The PDK used here is IHP SG13G2 with a modified .lib file: the timing, capacitance and power values were changed, while the .lef, .gds and wire RC files are unchanged. All results below are for the modified .lib, and differ from what the original PDK gives.

**config.mk**
```make
export PLATFORM = ihp-sg13g2
export DESIGN_NAME = multicycle_ctrl
export DESIGN_NICKNAME = d
export VERILOG_FILES = /design/src/rtl/rv32i_pkg.sv /design/src/rtl/opcode_class_decode.sv /design/src/rtl/multicycle_ctrl.sv
export SDC_FILE = /design/constraint.sdc
export NUM_CORES = 1
export LEC_CHECK = 0
export ABC_AREA = 0
export BUFFER_PORTS_ARGS = -buffer_cell sg13g2_buf_2
export CORE_MARGIN = 20
export CORE_UTILIZATION = 54
export CTS_CLUSTER_DIAMETER = 150
export DETAILED_ROUTE_END_ITERATION = 10
export LIB_FILES = /design/modified/sg13g2_stdcell_typ_1p20V_25C.lib
export PLACE_DENSITY = 0.93
export SKIP_LAST_GASP = 1
export SYNTH_ARGS = -nofsm -noshare
export SYNTH_HDL_FRONTEND = slang
export SYNTH_SLANG_ARGS = --single-unit
```
**constraint.sdc**
```tcl
create_clock -name clk -period 3.14 [get_ports clk]
set_clock_uncertainty 0.15 [all_clocks]
set_input_delay 0.628 -clock clk [delete_from_list [all_inputs] [get_ports clk]]
set_output_delay 0.628 -clock clk [all_outputs]
set_load 0.01 [all_outputs]
```
**src/rtl/rv32i_pkg.sv**
```systemverilog
// rv32i_pkg: shared RV32I opcodes, control FSM state codes and mux select encodings
package rv32i_pkg;
  localparam logic [6:0] OPC_OP     = 7'b0110011;
  localparam logic [6:0] OPC_OPIMM  = 7'b0010011;
  localparam logic [6:0] OPC_LOAD   = 7'b0000011;
  localparam logic [6:0] OPC_STORE  = 7'b0100011;
  localparam logic [6:0] OPC_BRANCH = 7'b1100011;
  localparam logic [6:0] OPC_JAL    = 7'b1101111;
  localparam logic [6:0] OPC_JALR   = 7'b1100111;
  localparam logic [6:0] OPC_LUI    = 7'b0110111;
  localparam logic [6:0] OPC_AUIPC  = 7'b0010111;
  localparam logic [6:0] OPC_FENCE  = 7'b0001111;
  localparam logic [6:0] OPC_SYSTEM = 7'b1110011;
  localparam logic [2:0] ST_IDLE   = 3'd0;
  localparam logic [2:0] ST_FETCH  = 3'd1;
  localparam logic [2:0] ST_DECODE = 3'd2;
  localparam logic [2:0] ST_EXEC   = 3'd3;
  localparam logic [2:0] ST_MEM    = 3'd4;
  localparam logic [2:0] ST_WB     = 3'd5;
  localparam logic [2:0] ST_HALT   = 3'd6;
  localparam logic [1:0] PC_PLUS4  = 2'd0;
  localparam logic [1:0] PC_ALU    = 2'd1;
  localparam logic [1:0] PC_BRANCH = 2'd2;
  localparam logic [1:0] WB_ALU    = 2'd0;
  localparam logic [1:0] WB_MEM    = 2'd1;
  localparam logic [1:0] WB_PC4    = 2'd2;
endpackage

```
**src/rtl/opcode_class_decode.sv**
```systemverilog
// opcode_class_decode: classifies a 7-bit RV32I opcode into the properties the control FSM needs
module opcode_class_decode
  import rv32i_pkg::*;
(
  input  logic [6:0] i_opcode,
  output logic       o_legal,
  output logic       o_is_load,
  output logic       o_is_store,
  output logic       o_is_branch,
  output logic       o_is_jump,
  output logic       o_writes_rd,
  output logic       o_uses_pc_a,
  output logic       o_uses_imm_b
);
  logic w_op, w_opimm, w_jal, w_jalr, w_lui, w_auipc, w_fence, w_system;
  assign w_op     = i_opcode == OPC_OP;
  assign w_opimm  = i_opcode == OPC_OPIMM;
  assign w_jal    = i_opcode == OPC_JAL;
  assign w_jalr   = i_opcode == OPC_JALR;
  assign w_lui    = i_opcode == OPC_LUI;
  assign w_auipc  = i_opcode == OPC_AUIPC;
  assign w_fence  = i_opcode == OPC_FENCE;
  assign w_system = i_opcode == OPC_SYSTEM;
  assign o_is_load   = i_opcode == OPC_LOAD;
  assign o_is_store  = i_opcode == OPC_STORE;
  assign o_is_branch = i_opcode == OPC_BRANCH;
  assign o_is_jump   = w_jal | w_jalr;
  assign o_legal     = w_op | w_opimm | o_is_load | o_is_store | o_is_branch | o_is_jump
                     | w_lui | w_auipc | w_fence | w_system;
  assign o_writes_rd  = w_op | w_opimm | o_is_load | o_is_jump | w_lui | w_auipc;
  // Branch target and JAL/AUIPC results are PC-relative
  assign o_uses_pc_a  = w_auipc | w_jal | o_is_branch;
  assign o_uses_imm_b = w_opimm | o_is_load | o_is_store | o_is_branch | o_is_jump | w_lui | w_auipc;
endmodule

```
**src/rtl/multicycle_ctrl.sv**
```systemverilog
// multicycle_ctrl: multi-cycle RV32I control FSM driving datapath enables, mux selects and memory handshake
module multicycle_ctrl
  import rv32i_pkg::*;
#(
  parameter int CNT_W          = 32,
  parameter bit HALT_ON_SYSTEM = 1'b1
) (
  input  logic             clk,
  input  logic             reset,
  input  logic             run,
  input  logic [6:0]       opcode,
  input  logic             branch_taken,
  input  logic             mem_ready,
  output logic             mem_req,
  output logic             mem_we,
  output logic             mem_sel_insn,
  output logic             ir_we,
  output logic             pc_we,
  output logic [1:0]       pc_sel,
  output logic             reg_we,
  output logic [1:0]       wb_sel,
  output logic             alu_a_sel,
  output logic             alu_b_sel,
  output logic             retire,
  output logic             halted,
  output logic [2:0]       state,
  output logic [CNT_W-1:0] instret
);
  logic [2:0]       r_state, w_next;
  logic [CNT_W-1:0] r_instret;
  logic w_legal, w_is_load, w_is_store, w_is_branch, w_is_jump, w_writes_rd, w_uses_pc_a, w_uses_imm_b;
  logic w_fetch, w_exec, w_mem, w_wb, w_alu_st, w_halt_dec, w_retire;
  logic [2:0] w_after_retire;
  opcode_class_decode u_dec (
    .i_opcode    (opcode),
    .o_legal     (w_legal),
    .o_is_load   (w_is_load),
    .o_is_store  (w_is_store),
    .o_is_branch (w_is_branch),
    .o_is_jump   (w_is_jump),
    .o_writes_rd (w_writes_rd),
    .o_uses_pc_a (w_uses_pc_a),
    .o_uses_imm_b(w_uses_imm_b)
  );
  assign w_fetch  = r_state == ST_FETCH;
  assign w_exec   = r_state == ST_EXEC;
  assign w_mem    = r_state == ST_MEM;
  assign w_wb     = r_state == ST_WB;
  // ALU operands stay selected through MEM/WB so the address and jump target remain stable
  assign w_alu_st = w_exec | w_mem | w_wb;
  assign w_halt_dec = !w_legal || (HALT_ON_SYSTEM && opcode == OPC_SYSTEM);
  // EXEC retires anything that neither touches memory nor writes rd: branch, FENCE, non-halting SYSTEM
  assign w_retire = (w_exec && !w_is_load && !w_is_store && !w_writes_rd)
                  | (w_mem && mem_ready && w_is_store) | w_wb;
  assign w_after_retire = run ? ST_FETCH : ST_IDLE;
  // Next-state selection
  always_comb begin
    w_next = r_state;
    case (r_state)
      ST_IDLE:   w_next = run ? ST_FETCH : ST_IDLE;
      ST_FETCH:  w_next = mem_ready ? ST_DECODE : ST_FETCH;
      ST_DECODE: w_next = w_halt_dec ? ST_HALT : ST_EXEC;
      ST_EXEC:   w_next = (w_is_load | w_is_store) ? ST_MEM : w_writes_rd ? ST_WB : w_after_retire;
      ST_MEM:    w_next = !mem_ready ? ST_MEM : w_is_load ? ST_WB : w_after_retire;
      ST_WB:     w_next = w_after_retire;
      ST_HALT:   w_next = ST_HALT;
      default:   w_next = ST_IDLE;
    endcase
  end
  // State register and retired-instruction counter
  always_ff @(posedge clk or negedge reset) begin
    if (!reset) begin
      r_state   <= ST_IDLE;
      r_instret <= '0;
    end else begin
      r_state <= w_next;
      if (w_retire) r_instret <= r_instret + CNT_W'(1);
    end
  end
  assign mem_req      = w_fetch | w_mem;
  assign mem_sel_insn = w_fetch;
  assign mem_we       = w_mem & w_is_store;
  assign ir_we        = w_fetch & mem_ready;
  assign pc_we        = w_retire;
  assign pc_sel       = (w_exec && w_is_branch && branch_taken) ? PC_BRANCH
                      : (w_wb && w_is_jump) ? PC_ALU : PC_PLUS4;
  assign reg_we       = w_wb;
  assign wb_sel       = !w_wb ? WB_ALU : w_is_load ? WB_MEM : w_is_jump ? WB_PC4 : WB_ALU;
  assign alu_a_sel    = w_alu_st & w_uses_pc_a;
  assign alu_b_sel    = w_alu_st & w_uses_imm_b;
  assign retire       = w_retire;
  assign halted       = r_state == ST_HALT;
  assign state        = r_state;
  assign instret      = r_instret;
endmodule

```
**ihp-sg13g2_excerpts/config.mk**
```make
# Excerpt of ihp-sg13g2/config.mk
# A value set with ?= is a default, which the design's own settings replace.
export DONT_USE_CELLS += \
sg13g2_lgcp_1 \
sg13g2_sighold \
sg13g2_slgcp_1 \
sg13g2_dfrbp_2
export CORE_MARGIN ?= 17.5
export PLACE_DENSITY ?= 0.65
export MIN_ROUTING_LAYER    ?= Metal2
export MAX_ROUTING_LAYER    ?= Metal5
```
**ihp-sg13g2_excerpts/tech.lef**
```lef
# Excerpt of ihp-sg13g2/lef/sg13g2_tech.lef
LAYER Metal2
  TYPE ROUTING ;
  DIRECTION VERTICAL ;
  PITCH 0.48 ;
  WIDTH 0.20 ;
END Metal2
LAYER Metal3
  TYPE ROUTING ;
  DIRECTION HORIZONTAL ;
  PITCH 0.42 ;
  WIDTH 0.20 ;
END Metal3
LAYER Metal4
  TYPE ROUTING ;
  DIRECTION VERTICAL ;
  PITCH 0.48 ;
  WIDTH 0.20 ;
END Metal4
LAYER Metal5
  TYPE ROUTING ;
  DIRECTION HORIZONTAL ;
  PITCH 0.42 ;
  WIDTH 0.20 ;
END Metal5
# Excerpt of ihp-sg13g2/lef/sg13g2_stdcell.lef
SITE CoreSite
  CLASS CORE ;
  SIZE 0.48 BY 3.78 ;
END CoreSite
```
**ihp-sg13g2_excerpts/setRC.tcl**
```tcl
# Excerpt of ihp-sg13g2/setRC.tcl
# kohm/um and pF/um, for estimates until the routed wires are extracted.
set_layer_rc -layer Metal2 -resistance 2.53519E-03 -capacitance 1.69121E-04
set_layer_rc -layer Metal3 -resistance 1.54329E-03 -capacitance 1.82832E-04
set_layer_rc -layer Metal4 -resistance 6.31424E-04 -capacitance 1.66454E-04
set_layer_rc -layer Metal5 -resistance 6.84051E-04 -capacitance 8.57431E-05
set_wire_rc -signal -resistance 2.07259E-03 -capacitance 1.73072E-04
set_wire_rc -clock -resistance 2.48603E-03 -capacitance 1.44812E-04
```
**ihp-sg13g2_excerpts/modified/cells.lib**
```liberty
/* modified .lib (not the original values) */
/* An excerpt, not the whole library; the values are the modified ones that the flow read. It holds,
   for a selection of cell families, the type with the most instances after synthesis (run 1). It
   also covers part of the worst setup path after synthesis (run 1). Delay tables are given for some
   arcs of that path, cut to the rows and columns near its slews and loads. Where several tables fit
   an arc's edges, the slowest sets its delay; tables that set no delay on this path are left out.
   The other tables are samples, cut to their first index points. Everything else is left out. */
/* /design/modified/sg13g2_stdcell_typ_1p20V_25C.lib (modified) */
library (sg13g2_stdcell_typ_1p20V_25C) {
  delay_model : table_lookup;
  capacitive_load_unit (1,pf);
  leakage_power_unit : "1pW";
  time_unit : "1ns";
  voltage_unit : "1V";
  nom_voltage : 1.2;
  power_lut_template (POWER_7x7ds1) {
    variable_1 : input_transition_time;
    variable_2 : total_output_net_capacitance;
  }
  lu_table_template (TIMING_DELAY_7x7ds1) {
    variable_1 : input_net_transition;
    variable_2 : total_output_net_capacitance;
  }
  power_lut_template (passive_POWER_7x1ds1) {
    variable_1 : input_transition_time;
  }
  cell (sg13g2_a21oi_1) {
    area : 9.072;
    cell_leakage_power : 133.938;
    pin (Y) {
      direction : "output";
      function : "!((A1*A2)+B1)";
    }
    pin (A1) {
      direction : "input";
      capacitance : 0.00256183;
      rise_capacitance : 0.00253803;
      fall_capacitance : 0.00258563;
    }
    pin (A2) {
      direction : "input";
      capacitance : 0.00259207;
      rise_capacitance : 0.00263145;
      fall_capacitance : 0.00255269;
    }
    pin (B1) {
      direction : "input";
      capacitance : 0.00244655;
      rise_capacitance : 0.00250648;
      fall_capacitance : 0.00238662;
    }
  }
  cell (sg13g2_a221oi_1) {
    area : 14.5152;
    pin (Y) {
      direction : "output";
      function : "!((A1*A2)+(B1*B2)+C1)";
      timing () {
        related_pin : "A2";
        timing_sense : negative_unate;
        timing_type : combinational;
        when : "(A1 * B1 * !B2 * !C1)";
        cell_rise (TIMING_DELAY_7x7ds1) {
          index_1 ("0.0186, 0.0966, 0.174");
          index_2 ("0.001, 0.0234");
          values ( \
            "0.136414, 0.366021", \
            "0.171221, 0.402273", \
            "0.194867, 0.429205" \
          );
        }
      }
    }
    pin (A1) {
      direction : "input";
      capacitance : 0.00252157;
      rise_capacitance : 0.00250006;
      fall_capacitance : 0.00254307;
    }
    pin (A2) {
      direction : "input";
      capacitance : 0.0025521;
      rise_capacitance : 0.00259315;
      fall_capacitance : 0.00251106;
    }
    pin (B1) {
      direction : "input";
      capacitance : 0.00248585;
      rise_capacitance : 0.00247878;
      fall_capacitance : 0.00249292;
    }
    pin (B2) {
      direction : "input";
      capacitance : 0.0025675;
      rise_capacitance : 0.00262246;
      fall_capacitance : 0.00251255;
    }
    pin (C1) {
      direction : "input";
      capacitance : 0.00242752;
      rise_capacitance : 0.00249336;
      fall_capacitance : 0.00236167;
    }
  }
  cell (sg13g2_and2_1) {
    area : 9.072;
    cell_leakage_power : 169.26;
    pin (X) {
      direction : "output";
      function : "(A*B)";
      timing () {
        related_pin : "A";
        timing_sense : positive_unate;
        timing_type : combinational;
        cell_rise (TIMING_DELAY_7x7ds1) {
          index_1 ("0.0186, 0.0966, 0.174");
          index_2 ("0.001, 0.0234");
          values ( \
            "0.102761, 0.209377", \
            "0.152655, 0.26078", \
            "0.185397, 0.294802" \
          );
        }
      }
    }
    pin (A) {
      direction : "input";
      capacitance : 0.00200862;
      rise_capacitance : 0.00201005;
      fall_capacitance : 0.00200718;
    }
    pin (B) {
      direction : "input";
      capacitance : 0.00200353;
      rise_capacitance : 0.00204571;
      fall_capacitance : 0.00196136;
    }
  }
  cell (sg13g2_buf_1) {
    area : 7.2576;
    cell_leakage_power : 142.309;
    pin (X) {
      direction : "output";
      function : "A";
      timing () {
        related_pin : "A";
        timing_sense : positive_unate;
        timing_type : combinational;
        cell_fall (TIMING_DELAY_7x7ds1) {
          index_1 ("0.0186, 0.0966");
          index_2 ("0.001, 0.0234");
          values ( \
            "0.0969649, 0.198519", \
            "0.157286, 0.26153" \
          );
        }
      }
    }
    pin (A) {
      direction : "input";
      capacitance : 0.00242183;
      rise_capacitance : 0.00245322;
      fall_capacitance : 0.00239043;
    }
  }
  cell (sg13g2_dfrbpq_1) {
    area : 48.9888;
    cell_leakage_power : 382.887;
    pin (Q) {
      direction : "output";
      function : "IQ";
      timing () {
        related_pin : "CLK";
        timing_sense : non_unate;
        timing_type : rising_edge;
        cell_rise (TIMING_DELAY_7x7ds1) {
          index_1 ("0.0186, 0.0966");
          index_2 ("0.001, 0.0234");
          values ( \
            "0.24072, 0.341196", \
            "0.29858, 0.399941" \
          );
        }
      }
    }
    pin (CLK) {
      direction : "input";
      capacitance : 0.00271429;
      rise_capacitance : 0.00290996;
      fall_capacitance : 0.002486;
      internal_power () {
        rise_power (passive_POWER_7x1ds1) {
          index_1 ("0.0186, 0.0966");
          values ( \
            "0.00673855, 0.0065029" \
          );
        }
      }
    }
    pin (D) {
      direction : "input";
      capacitance : 0.00139123;
      rise_capacitance : 0.00138134;
      fall_capacitance : 0.00140113;
    }
    pin (RESET_B) {
      direction : "input";
      capacitance : 0.00498493;
      rise_capacitance : 0.00499466;
      fall_capacitance : 0.00497681;
    }
    ff (IQ,IQN) {
      clear : "RESET_B'";
      clocked_on : "CLK";
      next_state : "D";
    }
  }
  cell (sg13g2_inv_1) {
    area : 5.4432;
    cell_leakage_power : 83.7943;
    pin (Y) {
      direction : "output";
      function : "!(A)";
      timing () {
        related_pin : "A";
        timing_sense : negative_unate;
        timing_type : combinational;
        cell_fall (TIMING_DELAY_7x7ds1) {
          index_1 ("0.0186, 0.0966, 0.174");
          index_2 ("0.001, 0.0234");
          values ( \
            "0.0234629, 0.0851349", \
            "0.0468274, 0.139063", \
            "0.05948, 0.179236" \
          );
        }
      }
    }
    pin (A) {
      direction : "input";
      capacitance : 0.00272408;
      rise_capacitance : 0.00277324;
      fall_capacitance : 0.00267492;
    }
  }
  cell (sg13g2_mux2_1) {
    area : 18.144;
    cell_leakage_power : 256.193;
    pin (X) {
      direction : "output";
      function : "(!S*A0)+(S*A1)";
      timing () {
        related_pin : "S";
        timing_sense : negative_unate;
        timing_type : combinational;
        when : "(A0 * !A1)";
        cell_fall (TIMING_DELAY_7x7ds1) {
          index_1 ("0.0186, 0.0966, 0.174");
          index_2 ("0.001, 0.0234");
          values ( \
            "0.203752, 0.300885", \
            "0.252828, 0.349856", \
            "0.284101, 0.380955" \
          );
        }
      }
    }
    pin (A0) {
      direction : "input";
      capacitance : 0.00291958;
      rise_capacitance : 0.00296416;
      fall_capacitance : 0.00287498;
    }
    pin (A1) {
      direction : "input";
      capacitance : 0.00302884;
      rise_capacitance : 0.00307325;
      fall_capacitance : 0.00298444;
    }
    pin (S) {
      direction : "input";
      capacitance : 0.00530283;
      rise_capacitance : 0.00535142;
      fall_capacitance : 0.00525423;
    }
  }
  cell (sg13g2_nand2_1) {
    area : 7.2576;
    cell_leakage_power : 86.1203;
    pin (Y) {
      direction : "output";
      function : "!(A*B)";
      timing () {
        related_pin : "A";
        timing_sense : negative_unate;
        timing_type : combinational;
        cell_rise (TIMING_DELAY_7x7ds1) {
          index_1 ("0.0186, 0.0966, 0.174");
          index_2 ("0.001, 0.0234, 0.039");
          values ( \
            "0.0229452, 0.0877289, 0.131397", \
            "0.0441427, 0.130808, 0.176034", \
            "0.0547211, 0.164941, 0.215568" \
          );
        }
      }
      internal_power () {
        related_pin : "B";
        rise_power (POWER_7x7ds1) {
          index_1 ("0.0186, 0.0966, 0.174");
          index_2 ("0.001, 0.0234");
          values ( \
            "0.00178388, 0.0019188", \
            "0.00164437, 0.00179431", \
            "0.00175076, 0.00173792" \
          );
        }
      }
    }
    pin (A) {
      direction : "input";
      capacitance : 0.00222217;
      rise_capacitance : 0.00225428;
      fall_capacitance : 0.00219005;
    }
    pin (B) {
      direction : "input";
      capacitance : 0.00229315;
      rise_capacitance : 0.00238394;
      fall_capacitance : 0.00220235;
    }
  }
  cell (sg13g2_nor2_1) {
    area : 7.2576;
    cell_leakage_power : 111.117;
    pin (Y) {
      direction : "output";
      function : "!(A+B)";
    }
    pin (A) {
      direction : "input";
      capacitance : 0.0026758;
      rise_capacitance : 0.00265072;
      fall_capacitance : 0.00270088;
    }
    pin (B) {
      direction : "input";
      capacitance : 0.00256877;
      rise_capacitance : 0.00263364;
      fall_capacitance : 0.0025039;
    }
  }
  cell (sg13g2_nor2b_2) {
    area : 12.7008;
    pin (Y) {
      direction : "output";
      function : "!(A+!B_N)";
      timing () {
        related_pin : "B_N";
        timing_sense : positive_unate;
        timing_type : combinational;
        cell_rise (TIMING_DELAY_7x7ds1) {
          index_1 ("0.0186, 0.0966");
          index_2 ("0.001, 0.0468");
          values ( \
            "0.115479, 0.314554", \
            "0.171378, 0.370627" \
          );
        }
      }
    }
    pin (A) {
      direction : "input";
      capacitance : 0.00499105;
      rise_capacitance : 0.00512862;
      fall_capacitance : 0.00485349;
    }
    pin (B_N) {
      direction : "input";
      capacitance : 0.00235881;
      rise_capacitance : 0.00239802;
      fall_capacitance : 0.00231961;
    }
  }
  cell (sg13g2_o21ai_1) {
    area : 9.072;
    cell_leakage_power : 93.7136;
    pin (Y) {
      direction : "output";
      function : "!((A1+A2)*B1)";
      timing () {
        related_pin : "A1";
        timing_sense : negative_unate;
        timing_type : combinational;
        cell_rise (TIMING_DELAY_7x7ds1) {
          index_1 ("0.0186, 0.0966, 0.174");
          index_2 ("0.001, 0.0234, 0.039");
          values ( \
            "0.12232, 0.409237, 0.605701", \
            "0.174487, 0.468539, 0.66552", \
            "0.208408, 0.51929, 0.716992" \
          );
        }
      }
    }
    pin (A1) {
      direction : "input";
      capacitance : 0.0030344;
      rise_capacitance : 0.00311776;
      fall_capacitance : 0.00295103;
    }
    pin (A2) {
      direction : "input";
      capacitance : 0.00300654;
      rise_capacitance : 0.00317479;
      fall_capacitance : 0.00283829;
    }
    pin (B1) {
      direction : "input";
      capacitance : 0.00288867;
      rise_capacitance : 0.00296966;
      fall_capacitance : 0.00280768;
    }
  }
  cell (sg13g2_or4_1) {
    area : 14.5152;
    cell_leakage_power : 101.769;
    pin (X) {
      direction : "output";
      function : "(A+B+C+D)";
      timing () {
        related_pin : "A";
        timing_sense : positive_unate;
        timing_type : combinational;
        cell_rise (TIMING_DELAY_7x7ds1) {
          index_1 ("0.0186, 0.0966, 0.174");
          index_2 ("0.001, 0.0234");
          values ( \
            "0.0709275, 0.144051", \
            "0.116162, 0.189124", \
            "0.147419, 0.221678" \
          );
        }
      }
    }
    pin (A) {
      direction : "input";
      capacitance : 0.00271724;
      rise_capacitance : 0.00273107;
      fall_capacitance : 0.00270341;
    }
    pin (B) {
      direction : "input";
      capacitance : 0.00262201;
      rise_capacitance : 0.00265886;
      fall_capacitance : 0.00258516;
    }
    pin (C) {
      direction : "input";
      capacitance : 0.00258761;
      rise_capacitance : 0.00264114;
      fall_capacitance : 0.00253409;
    }
    pin (D) {
      direction : "input";
      capacitance : 0.0025014;
      rise_capacitance : 0.0026109;
      fall_capacitance : 0.00239191;
    }
  }
  cell (sg13g2_xor2_1) {
    area : 14.5152;
    cell_leakage_power : 177.424;
    pin (X) {
      direction : "output";
      function : "(A^B)";
      timing () {
        related_pin : "A";
        timing_sense : non_unate;
        timing_type : combinational;
        cell_rise (TIMING_DELAY_7x7ds1) {
          index_1 ("0.0186, 0.0966");
          index_2 ("0.001, 0.0234, 0.039");
          values ( \
            "0.107469, 0.348921, 0.51429", \
            "0.159831, 0.409494, 0.575401" \
          );
        }
      }
      internal_power () {
        related_pin : "B";
        rise_power (POWER_7x7ds1) {
          index_1 ("0.0186, 0.0966, 0.174");
          index_2 ("0.001, 0.0234");
          values ( \
            "0.00445293, 0.00419055", \
            "0.00401624, 0.00398145", \
            "0.0039187, 0.00393197" \
          );
        }
      }
    }
    pin (A) {
      direction : "input";
      capacitance : 0.00626234;
      rise_capacitance : 0.00633688;
      fall_capacitance : 0.0061878;
    }
    pin (B) {
      direction : "input";
      capacitance : 0.00559781;
      rise_capacitance : 0.00568628;
      fall_capacitance : 0.00550935;
    }
  }
}
```
The following results are with the modified .lib, not the original.
### Word level (Yosys, flattened, before mapping)

Cells that the tools add are included.
Widths: inputs -> output; s select.

* register bits after elaboration: 35
* input bits: 12
* logic and storage cells: 79

* $add $sub $neg: 1
* equal/unequal tests: 17
* multiplexer cells: 13
* bitwise logic cells: 31
* reductions and logical operators: 15

Operator list (number)
* $add 32x1->32 const B: 1
* $eq 7x7->1 const B: 4
* $or 1x1->1: 27
* $eq 7x6->1 const B: 3
* $pmux 3 s6: 1
* $mux 3: 5
* $eq 7x5->1 const B: 2
* $mux 2: 5
* $eq 3x3->1 const B: 3
* $logic_and 1x1->1: 8
* $eq 7x2->1 const B: 1
* $eq 7x4->1 const B: 1
* $eq 3x2->1 const B: 2
* $and 1x1->1: 4
* $logic_not 1->1: 4
* $eq 3x1->1 const B: 1
* $logic_not 3->1: 1
* $mux 1: 2
* $reduce_or 2->1: 1
* $logic_or 1x1->1: 1

### Depth between registers and ports, before layout

Gate-level depths: netlist (run 1).

* depth in word-level cells: 14
* mapped depth: 7
* gate-level depth less buffers: 5

### Cells and area by module

A second synthesis (run 1) with hierarchy kept.

* cell total of the unflattened synthesis: 200
* area, all modules: 3487.2 sq um

By module, submodules not included
* multicycle_ctrl: times used 1, cells each 167, area each 3160.7 sq um
* opcode_class_decode: times used 1, cells each 33, area each 326.6 sq um

### Worst setup path after synthesis (run 1)

No wires, ideal clock.

* path kind: in2out
* start point: in opcode[2]
* end point: out retire
* data arrival time: 1.964 ns
* path slack: 0.398 ns
* stages on the path: 7
* buffers on the path: 3
* cells stage by stage: nor2b_2 -> mux2_1 -> a221oi_1 -> buf_8 -> buf_8 -> inv_1 -> buf_1

* cells in the longest elaborated chain, start to end: 10
* elaborated cells on any way between the ends: 23

RTL lines
* start: declaration: RTL line multicycle_ctrl.sv:11 `input logic [6:0] opcode,`
* $eq 7x6->1 / $eq 7x5->1 (equally long branches): RTL line opcode_class_decode.sv:16, opcode_class_decode.sv:17
* $or 1x1->1 (5 in series): RTL line opcode_class_decode.sv:30 `assign o_writes_rd = w_op | w_opimm | o_is_load | o_is_jump | w_lui | w_auipc;`
* $logic_not 1->1: RTL line multicycle_ctrl.sv:53 `assign w_retire = (w_exec && !w_is_load && !w_is_store && !w_writes_rd)`
* $logic_and 1x1->1: RTL line multicycle_ctrl.sv:53
* $or 1x1->1 (*) (2 in series): RTL line multicycle_ctrl.sv:54 `| (w_mem && mem_ready && w_is_store) | w_wb;`
* end: declaration: RTL line multicycle_ctrl.sv:24 `output logic retire,`

Every way passes the cells marked *; elsewhere a longest branch is shown, timed or not.

### Worst setup path in the final report (run 1)

Ends and elaborated chain as after synthesis.

### Cells and area after synthesis (run 1), for the excerpt's cell types

Instances and area
* dfrbpq_1: number 35, area 1714.6 sq um
* xor2_1: number 26, area 377.4 sq um
* nand2_1: number 19, area 137.9 sq um
* nor2_1: number 19, area 137.9 sq um
* inv_1: number 12, area 65.3 sq um
* a21oi_1: number 8, area 72.6 sq um
* o21ai_1: number 5, area 45.4 sq um
* and2_1: number 4, area 36.3 sq um
* buf_1: number 4, area 29.0 sq um
* a221oi_1: number 2, area 29.0 sq um
* mux2_1: number 1, area 18.1 sq um
* or4_1: number 1, area 14.5 sq um
* nor2b_2: number 1, area 12.7 sq um
* types not in the excerpt (21): number 90, area 1148.4 sq um
* all cells: number 227, area 3839.2 sq um

### Cell delays on the worst setup path before layout (run 1)

No wires, ideal clock.

* path kind: in2out
* input arrival: 0.6280 ns

Arcs
* nor2b_2: pins B_N->Y, transitions rise->rise, input slew 0.0000 ns, load capacitance 0.0101 pF, arc delay 0.1417 ns, output arrival 0.7697 ns
* mux2_1: pins S->X, transitions rise->fall, input slew 0.0881 ns, load capacitance 0.0050 pF, arc delay 0.2648 ns, output arrival 1.0345 ns
* a221oi_1: pins A2->Y, transitions fall->rise, input slew 0.0612 ns, load capacitance 0.0093 pF, arc delay 0.2410 ns, output arrival 1.2755 ns
* buf_8: pins A->X, transitions rise->rise, input slew 0.2127 ns, load capacitance 0.0450 pF, arc delay 0.2674 ns, output arrival 1.5429 ns
* buf_8: pins A->X, transitions rise->rise, input slew 0.0806 ns, load capacitance 0.0286 pF, arc delay 0.1782 ns, output arrival 1.7211 ns
* inv_1: pins A->Y, transitions rise->fall, input slew 0.0560 ns, load capacitance 0.0124 pF, arc delay 0.0735 ns, output arrival 1.7946 ns
* buf_1: pins A->X, transitions fall->fall, input slew 0.0591 ns, load capacitance 0.0100 pF, arc delay 0.1697 ns, output arrival 1.9643 ns

* data arrival time: 1.9643 ns
* required time: 2.3620 ns
* path slack: 0.3977 ns

The following results are with the modified .lib, not the original.
==> run_results.csv, run 1 <==
group,metric,value,unit
clocking,cts_tree,"done",
sta,fin_tns_setup,0,ns
floorplanning,pin_count,61,
floorplanning,die_h,124,um
place,dpl_cell_area,4380,sq um
sta,timing.fmax,0.351,GHz
route,wl_metal3,3360,um
worst_setup_path,regToRegSetupSlack,0.56,ns
place,port-buffer-count,60,
place,dpl.hpwl,6210,um
worst_setup_path,crit_type,"in -> out",
route,dr.max_layer_used,"Metal4",
synth,synth_area_leaders,"dfrbpq_1 (45%), xor2_1 (9.8%), nor4_2 (5.7%)",
sta,finalCriticalPeriod,2.85,ns
route,vias,1902,
route,drt_first_pass_iters,4,
clocking,cts_sinks,35,
cells_and_area,syn_to_final_growth,18.7,%
grt,grt_max_degree,9,
synth,yosys.area.top_type,"dfrbpq_1",
synth,syn_inst,227,
place,place_congestion,0.568,
status,outcome,"complete, no violations",
synth,synth_nets,239,
power_and_ir_drop,p_per_area,209,nW/um^2
clocking,cts_setup_buffers,0,
clocking,path_clk_slew,0.08,ns
clocking,h-tree-depth,3,
clocking,cts_inserted_buffers,9,
floorplanning,rows,21,
clocking,clk_latency,0.46,ns
cells_and_area,fin_area,4560,sq um
clocking,cts_hold_buf,0,
synth,yosys_warnings,1,
clocking,cts_buffer_depth,2,
sta,setup_viol,0,
floorplanning,tapCellCount,0,
route,wl,7730,um
sta,slew_headroom,84.8,%
floorplanning,core_area,6670,sq um
cells_and_area,drive_above_1_share,29.1,%
synth,ys.flop_type,"dfrbpq_1",
power_and_ir_drop,p_sw_share,35.8,%
route,wl_per_cell,24.7,um
synth,synth_cell_types,34,
min_path,whs_path_depth,3,
sta,hold_violations,0,
route,drt-metal2-wl,4050,um
grt,grt_pass1_vias,1827,
synth,yosysSeqAreaShare,44.7,%
grt,overflow,0,
power_and_ir_drop,vdd_drop_max,1.25,mV
synth,synth-seq-cells,35,
clocking,cts_resized,0,
min_path,hp-class,"in -> reg",
cells_and_area,nNetsFinal,322,
floorplanning,die_w,124,um
grt,track_usage,6.98,%
sta,finalCritPeriodShare,90.8,%
power_and_ir_drop,power_frac_seq,44.4,%
power_and_ir_drop,switchingPower,341,uW
worst_setup_path,required,2.36,ns
floorplanning,dieArea,15500,sq um
route,via_per_inst,6.08,
power_and_ir_drop,p_clk_share,22.2,%
sta,slew_violations,0,
sta,rsz0062_at_grt,"no",
min_path,hold_start,"mem_ready",
synth,syn_area,3840,sq um
power_and_ir_drop,p_comb_share,33.4,%
job,maxCapViolCount,0,
route,drc,0,
worst_setup_path,crit_fanout,7,
power_and_ir_drop,p_leak,214,nW
sta,drv_fanout,0,
min_path,whs_endpoint,"state[1]$_DFF_PN0_",
grt,grt_pass1_wl,12100,um
synth,synth_top_area_share,44.7,%
route,ant_nets,0,
sta,tightest_slew,0.380,ns
power_and_ir_drop,intPower,611,uW
worst_setup_path,reg2reg_depth,8,
worst_setup_path,cp.arrival,2.07,ns
worst_setup_path,r2r-start,"state[2]$_DFF_PN0_",
worst_setup_path,worst_setup_path_end_kind,"output pin",
worst_setup_path,reg2reg_to,"instret[8]$_DFFE_PN0P_",
clocking,clockRootBuffer,"buf_4",
floorplanning,start_util,57.6,%
route,first_iter_violations,162,
worst_setup_path,cp-start-kind,"input port",
grt,antenna_found_initial,0,
synth,avgSynthCellArea,16.9,sq um
route,route.metal4.wl,313,um
cells_and_area,diodes,0,
-- cell usage after synthesis (3+ instances only) --
master	n
nor4_2	10
nor4_1	4
xnor2_1	6
nor2b_1	3
nand3_1	10
xor2_1	26
buf_1	4
nand2b_1	4
nand3b_1	4
o21ai_1	5
a21oi_1	8
buf_8	3
dfrbpq_1	35
nor2_1	19
nand2_1	19
and2_1	4
inv_1	12
nor3_1	18
nand4_1	13
-- sequential cells by signal, indices dropped and copies added, names as in the netlist --
register and count:
state 3, instret 32
-- critical path, stage by stage --
cell and delay [ns]:
buf_2 0.13, nor2b_2 0.22, mux2_1 0.29, a221oi_1 0.24
buf_2 0.31, inv_1 0.08, buf_2 0.17
-- power by group through the flow --
stage               registers (mW)  logic [mW]  clock network (mW)
floorplan                    0.436       0.220                   0
global placement             0.429       0.310                   0
detailed placement           0.431       0.321                   0
CTS                          0.424       0.323               0.216
global route                 0.431       0.357               0.232
finish                       0.423       0.318               0.211
-- layout make-up --
cell class	count	area [sq um]
multi-input combinational	170	1890
inverter	12	65.3
timing repair buffer	82	711
clock buffer	14	176
sequential	35	1710
fill	323	2110
-- through the flow --
step | setup WS (ns) | hold slack [ns] | utilization [%] | power (mW) | instances
after floorplan | 0.398 | 0.334 | - | 0.657 | 227
after global placement | 0.266 | 0.319 | 65.7 | 0.738 | 299
after detailed placement | 0.127 | 0.314 | 65.7 | 0.752 | 299
after CTS | 0.260 | 0.293 | 68.4 | 0.963 | 313
after global routing | 0.112 | 0.297 | 68.4 | 1.02 | 313
final | 0.290 | 0.311 | 68.4 | 0.953 | 313
-- cell usage in the layout, fill, tap and decap left out --
master and n:
a21o_1 2, a21oi_1 8, a221oi_1 2, a22oi_1 2, and2_1 4, and3_1 2
and4_1 2, buf_1 18, buf_2 69, buf_4 9, dfrbpq_1 35, inv_1 12
mux2_1 1, nand2_1 19, nand2b_1 4, nand3_1 10, nand3b_1 4, nand4_1 13
nor2_1 19, nor2b_1 3, nor2b_2 1, nor3_1 18, nor3_2 1, nor4_1 4
nor4_2 10, o21ai_1 5, or2_1 1, or2_2 1, or3_1 1, or4_1 1
xnor2_1 6, xor2_1 26
-- metal layers --
layer | vias up | track usage (%)
Metal5 | - | 0
Metal1 | 992 | -
Metal2 | 841 | 18.5
Metal4 | 0 | 0.121
Metal3 | 69 | 10.3
-- cells by family after synthesis --
logic type / synth area share, %
compound gates: 5.05
xor+xnor: 12.1
buf+inv: 6.10
flops: 44.7
mux: 0.473
simple gates: 31.6
-- how the worst max path moves through the flow --
stage                     slack (ns)                       to  depth (start not counted)       from
after floorplan                 0.40                   retire                          7  opcode[2]
after global placement          0.27  instret[26]$_DFFE_PN0P_                          8  opcode[3]
after detailed placement        0.13   instret[8]$_DFFE_PN0P_                          8  opcode[2]
after CTS                       0.26                   retire                          7  opcode[2]
after global routing            0.11                   retire                          7  opcode[2]
final                           0.29                   retire                          7  opcode[2]
Power figures use the tool's default switching activity.
==> run 2, diff against run 1 <==
Settings changed: CELL_PAD_IN_SITES_DETAIL_PLACEMENT set to 2, CELL_PAD_IN_SITES_GLOBAL_PLACEMENT set to 2, CORE_UTILIZATION 54 to 35.
The following results are with the modified .lib, not the original.
==> run 2 against run 1 <==
Hold slack got worse by 0.014 ns. Critical path type unchanged. Worst setup slack lost 0.13 ns. Count of clock-buffer cells in the layout stayed put. Sequential share of layout area is 0.075 points lower. Critical path depth unchanged. Critical endpoint is now pc_we.
==> run_results.csv, run 2 (synthesis gave the netlist of run 1 again) <==
group,metric,value,unit
floorplanning,start_util,37.5,%
job,maxCapViolCount,0,
grt,antenna_found_initial,0,
route,wl_metal3,4060,um
worst_setup_path,cp-start-kind,"input port",
worst_setup_path,worst_setup_path_end_kind,"output pin",
route,route.metal4.wl,47,um
status,outcome,"complete, no violations",
place,dp_cells,299,
cells_and_area,post-route-util,44.6,%
floorplanning,die_w,145,um
grt,overflow,0,
clocking,cts_setup_buffers,0,
worst_setup_path,reg2reg_to,"instret[26]$_DFFE_PN0P_",
sta,timing.fmax,0.336,GHz
worst_setup_path,r2r-start,"instret[12]$_DFFE_PN0P_",
place,place_congestion,0.574,
cells_and_area,final_common_cell,"buf_2",
clocking,clk_latency,0.48,ns
clocking,cts_hold_buf,0,
floorplanning,die_h,145,um
route,ant_nets,0,
clocking,path_clk_slew,0.08,ns
grt,grt_pass1_vias,2074,
power_and_ir_drop,p_leak,530,nW
floorplanning,dieArea,20900,sq um
place,dp_slack,0.0742,ns
route,vias,1890,
grt,grt_pass1_wl,14400,um
grt,grt_max_degree,9,
floorplanning,core_area,10200,sq um
place,dpl.hpwl,7360,um
worst_setup_path,path_cells,"buf_2, nor2b_2, mux2_1, a221oi_1, buf_1, inv_1, buf_2",
clocking,cts_sinks,35,
route,drt-metal2-wl,4990,um
worst_setup_path,cpMaxStageDelayCell,"buf_1",
sta,hold_violations,0,
route,drc,0,
cells_and_area,nNetsFinal,322,
cells_and_area,drive_above_1_share,28.1,%
place,dpl_cell_area,4390,sq um
grt,track_usage,6.05,%
route,wl,9100,um
worst_setup_path,cpPeakStageDelay,0.37,ns
worst_setup_path,cp.arrival,2.20,ns
sta,rsz0062_at_grt,"no",
power_and_ir_drop,vdd_drop_max,3.13,mV
cells_and_area,fin_area,4570,sq um
clocking,cts_resized,0,
route,via_per_inst,6.04,
place,port-buffer-count,60,
floorplanning,rows,26,
min_path,whs_endpoint,"state[1]$_DFF_PN0_",
clocking,cts_tree,"done",
sta,finalCritPeriodShare,94.8,%
worst_setup_path,crit_top_cell,"buf_2",
sta,slew_violations,0,
route,drt_first_pass_iters,4,
worst_setup_path,required,2.36,ns
sta,worst_slack,0.165,ns
sta,fin_tns_setup,0,ns
min_path,hold_start,"mem_ready",
sta,setup_viol,0,
sta,finalCriticalPeriod,2.98,ns
clocking,cts_buffer_depth,2,
floorplanning,tapCellCount,0,
clocking,cts_inserted_buffers,9,
cells_and_area,layout.cells.non_filler,313,
clocking,h-tree-depth,3,
worst_setup_path,reg2reg_depth,5,
cells_and_area,final_cell_mix,"buf_2 (65), dfrbpq_1 (35), xor2_1 (26)",
min_path,hp-class,"in -> reg",
worst_setup_path,crit_fanout,5,
floorplanning,pin_count,61,
sta,slew_headroom,79.5,%
cells_and_area,largest_reg_flops,32,
route,first_iter_violations,77,
cells_and_area,diodes,0,
clocking,clockRootBuffer,"buf_4",
cells_and_area,syn_to_final_growth,19.0,%
sta,drv_fanout,0,
min_path,whs_path_depth,3,
worst_setup_path,regToRegSetupSlack,0.40,ns
worst_setup_path,crit_type,"in -> out",
route,wl_per_cell,29.1,um
power_and_ir_drop,p_per_area,213,nW/um^2
sta,tightest_slew,0.515,ns
-- run 2: cell types whose count changed in the layout (fill, tap and decap cells not counted) --
| cell | previous run | this run |
|---|---|---|
| buf_2 | 69 | 65 |
| buf_1 | 18 | 21 |
| buf_8 | 0 | 1 |
-- run 2: worst max path at each step --
stage                     startpoint                 endpoint
after floorplan            opcode[2]                   retire
after global placement     opcode[2]  instret[13]$_DFFE_PN0P_
after detailed placement   opcode[2]   instret[6]$_DFFE_PN0P_
after CTS                  opcode[2]                    pc_we
after global routing       opcode[2]                   retire
final                      opcode[2]                    pc_we
-- run 2: critical path: cells and delay by family --
kind                   cells  cell delay (ns)
and+or+nand+nor            1             0.21
AOI/OAI and AO/OA          1             0.29
muxes                      1             0.29
buffers and inverters      4             0.78
-- run 2: routing by layer --
metal	global-route usage, %	up-vias	share of wire, %
Metal2	15.6	883	55
Metal3	9.39	12	45
Metal1	-	995	-
Metal5	0	-	0
Metal4	0	0	0.52
-- run 2: power breakdown --
group          internal [mW]  switching, mW  total, mW
logic                  0.125          0.211      0.336
clock network          0.107          0.107      0.215
registers              0.385         0.0376      0.422
-- run 2: final cells by class --
class / count / area [sq um]
fillers: 708 / 5670
multi-input cells: 170 / 1890
flip-flops and latches: 35 / 1710
repair buffers: 82 / 720
clock buffers: 14 / 176
inverters: 12 / 65.3
-- run 2: stage by stage --
stage               hold slack (ns)  power (mW)
detailed placement            0.312       0.774
finish                        0.297       0.974
global placement              0.317       0.758
CTS                           0.279       0.990
global route                  0.271        1.06
floorplan                     0.334       0.657
==> run 3, diff against run 2 <==
Settings changed: RECOVER_POWER set to 25.
The following results are with the modified .lib, not the original.
==> run 3 against run 2 <==
Design area is essentially flat. Core utilization is essentially flat. Flip-flop and latch count is the same. Largest cell class unchanged.
==> run_results.csv, run 3 (synthesis gave the netlist of run 1 again) <==
group,metric,value,unit
floorplanning,die_w,145,um
worst_setup_path,crit_type,"in -> out",
cells_and_area,diodes,0,
grt,overflow,0,
sta,slew_headroom,79.3,%
floorplanning,start_util,37.5,%
clocking,cts_inserted_buffers,9,
cells_and_area,layout.cells.non_filler,313,
power_and_ir_drop,vdd_drop_max,3.13,mV
route,drt_first_pass_iters,4,
sta,finalCriticalPeriod,2.97,ns
power_and_ir_drop,p_leak,530,nW
floorplanning,tapCellCount,0,
floorplanning,pin_count,61,
cells_and_area,largest_reg_flops,32,
route,ant_nets,0,
clocking,cts_setup_buffers,0,
job,maxCapViolCount,0,
clocking,cts_sinks,35,
worst_setup_path,cpMaxStageDelayCell,"buf_1",
clocking,cts_tree,"done",
sta,timing.fmax,0.336,GHz
clocking,path_clk_slew,0.08,ns
clocking,cts_hold_buf,0,
clocking,clk_latency,0.48,ns
worst_setup_path,crit_fanout,5,
cells_and_area,drive_above_1_share,27.8,%
grt,grt_pass1_wl,14400,um
worst_setup_path,path_cells,"buf_2, nor2b_2, mux2_1, a221oi_1, buf_1, inv_1, buf_2",
place,dp_cells,299,
floorplanning,core_area,10200,sq um
route,drc,0,
floorplanning,rows,26,
place,dpl_cell_area,4390,sq um
grt,track_usage,6.05,%
route,via_per_inst,6.06,
route,vias,1897,
route,wl_per_cell,29.1,um
clocking,h-tree-depth,3,
worst_setup_path,cp.arrival,2.20,ns
place,dpl.hpwl,7360,um
cells_and_area,fin_area,4570,sq um
cells_and_area,post-route-util,44.6,%
grt,antenna_found_initial,0,
sta,hold_violations,0,
sta,drv_fanout,0,
floorplanning,die_h,145,um
sta,rsz0062_at_grt,"no",
worst_setup_path,path_delay_family,"buffers and inverters",
place,place_congestion,0.574,
cells_and_area,final_common_cell,"buf_2",
route,first_iter_violations,79,
clocking,cts_resized,0,
route,wl_metal3,4070,um
floorplanning,dieArea,20900,sq um
sta,finalCritPeriodShare,94.7,%
worst_setup_path,crit_top_cell,"buf_2",
power_and_ir_drop,p_total,974,uW
status,outcome,"complete, no violations",
sta,slew_violations,0,
sta,tightest_slew,0.520,ns
route,route.metal4.wl,36,um
worst_setup_path,required,2.36,ns
sta,fin_tns_setup,0,ns
clocking,clockRootBuffer,"buf_4",
clocking,cts_buffer_depth,2,
worst_setup_path,worst_setup_path_end_kind,"output pin",
sta,setup_viol,0,
worst_setup_path,cp-start-kind,"input port",
grt,grt_max_degree,9,
worst_setup_path,path_buf_inv,4,
worst_setup_path,cpPeakStageDelay,0.37,ns
cells_and_area,nNetsFinal,322,
power_and_ir_drop,p_per_area,213,nW/um^2
grt,grt_pass1_vias,2074,
min_path,hp-class,"in -> reg",
cells_and_area,final_cell_mix,"buf_2 (64), dfrbpq_1 (35), xor2_1 (26)",
route,drt-metal2-wl,5020,um
cells_and_area,syn_to_final_growth,18.9,%
route,wl,9120,um
place,port-buffer-count,60,
## run 3: power by group
part	total (mW)	internal (mW)	switching [mW]
Clock	0.215	0.107	0.108
Combinational	0.336	0.125	0.211
Sequential	0.422	0.385	0.0377
Total	0.974	0.617	0.356
## run 3: per-layer routing
metal	vias up	global-route usage [%]	share of wire, %
Metal1	996	-	-
Metal2	891	15.6	55
Metal3	10	9.39	45
Metal5	-	0	0
Metal4	0	0	0.39
## run 3: worst min-delay path, stage by stage
cell and delay (ns):
buf_2 0.14, nand2_1 0.06, nand2_1 0.05
## run 3: final cells by class
type                            count  area [sq um]
Inverter                           12          65.3
Multi-Input combinational cell    170          1890
Timing Repair Buffer               82           719
Sequential cell                    35          1710
Fill cell                         709          5670
Clock buffer                       14           176
## run 3: worst paths after layout
check / startpoint / to / slack [ns] / depth (start not counted)
max: opcode[2] / pc_we / 0.17 / 7
min: mem_ready / state[1]$_DFF_PN0_ / 0.29 / 3
max reg2reg: instret[12]$_DFFE_PN0P_ / instret[26]$_DFFE_PN0P_ / 0.40 / 5
min reg2reg: instret[31]$_DFFE_PN0P_ / instret[31]$_DFFE_PN0P_ / 0.36 / 1
max in group asynchronous: reset / instret[19]$_DFFE_PN0P_ / 1.67 / 2
min in group asynchronous: reset / instret[9]$_DFFE_PN0P_ / 0.55 / 1
## run 3: per-stage QoR
stage / setup slack, ns / hold slack (ns)
detailed placement: 0.0742 / 0.312
CTS: 0.147 / 0.279
floorplan: 0.398 / 0.334
global route: 0.0147 / 0.271
global placement: 0.179 / 0.317
finish: 0.166 / 0.293
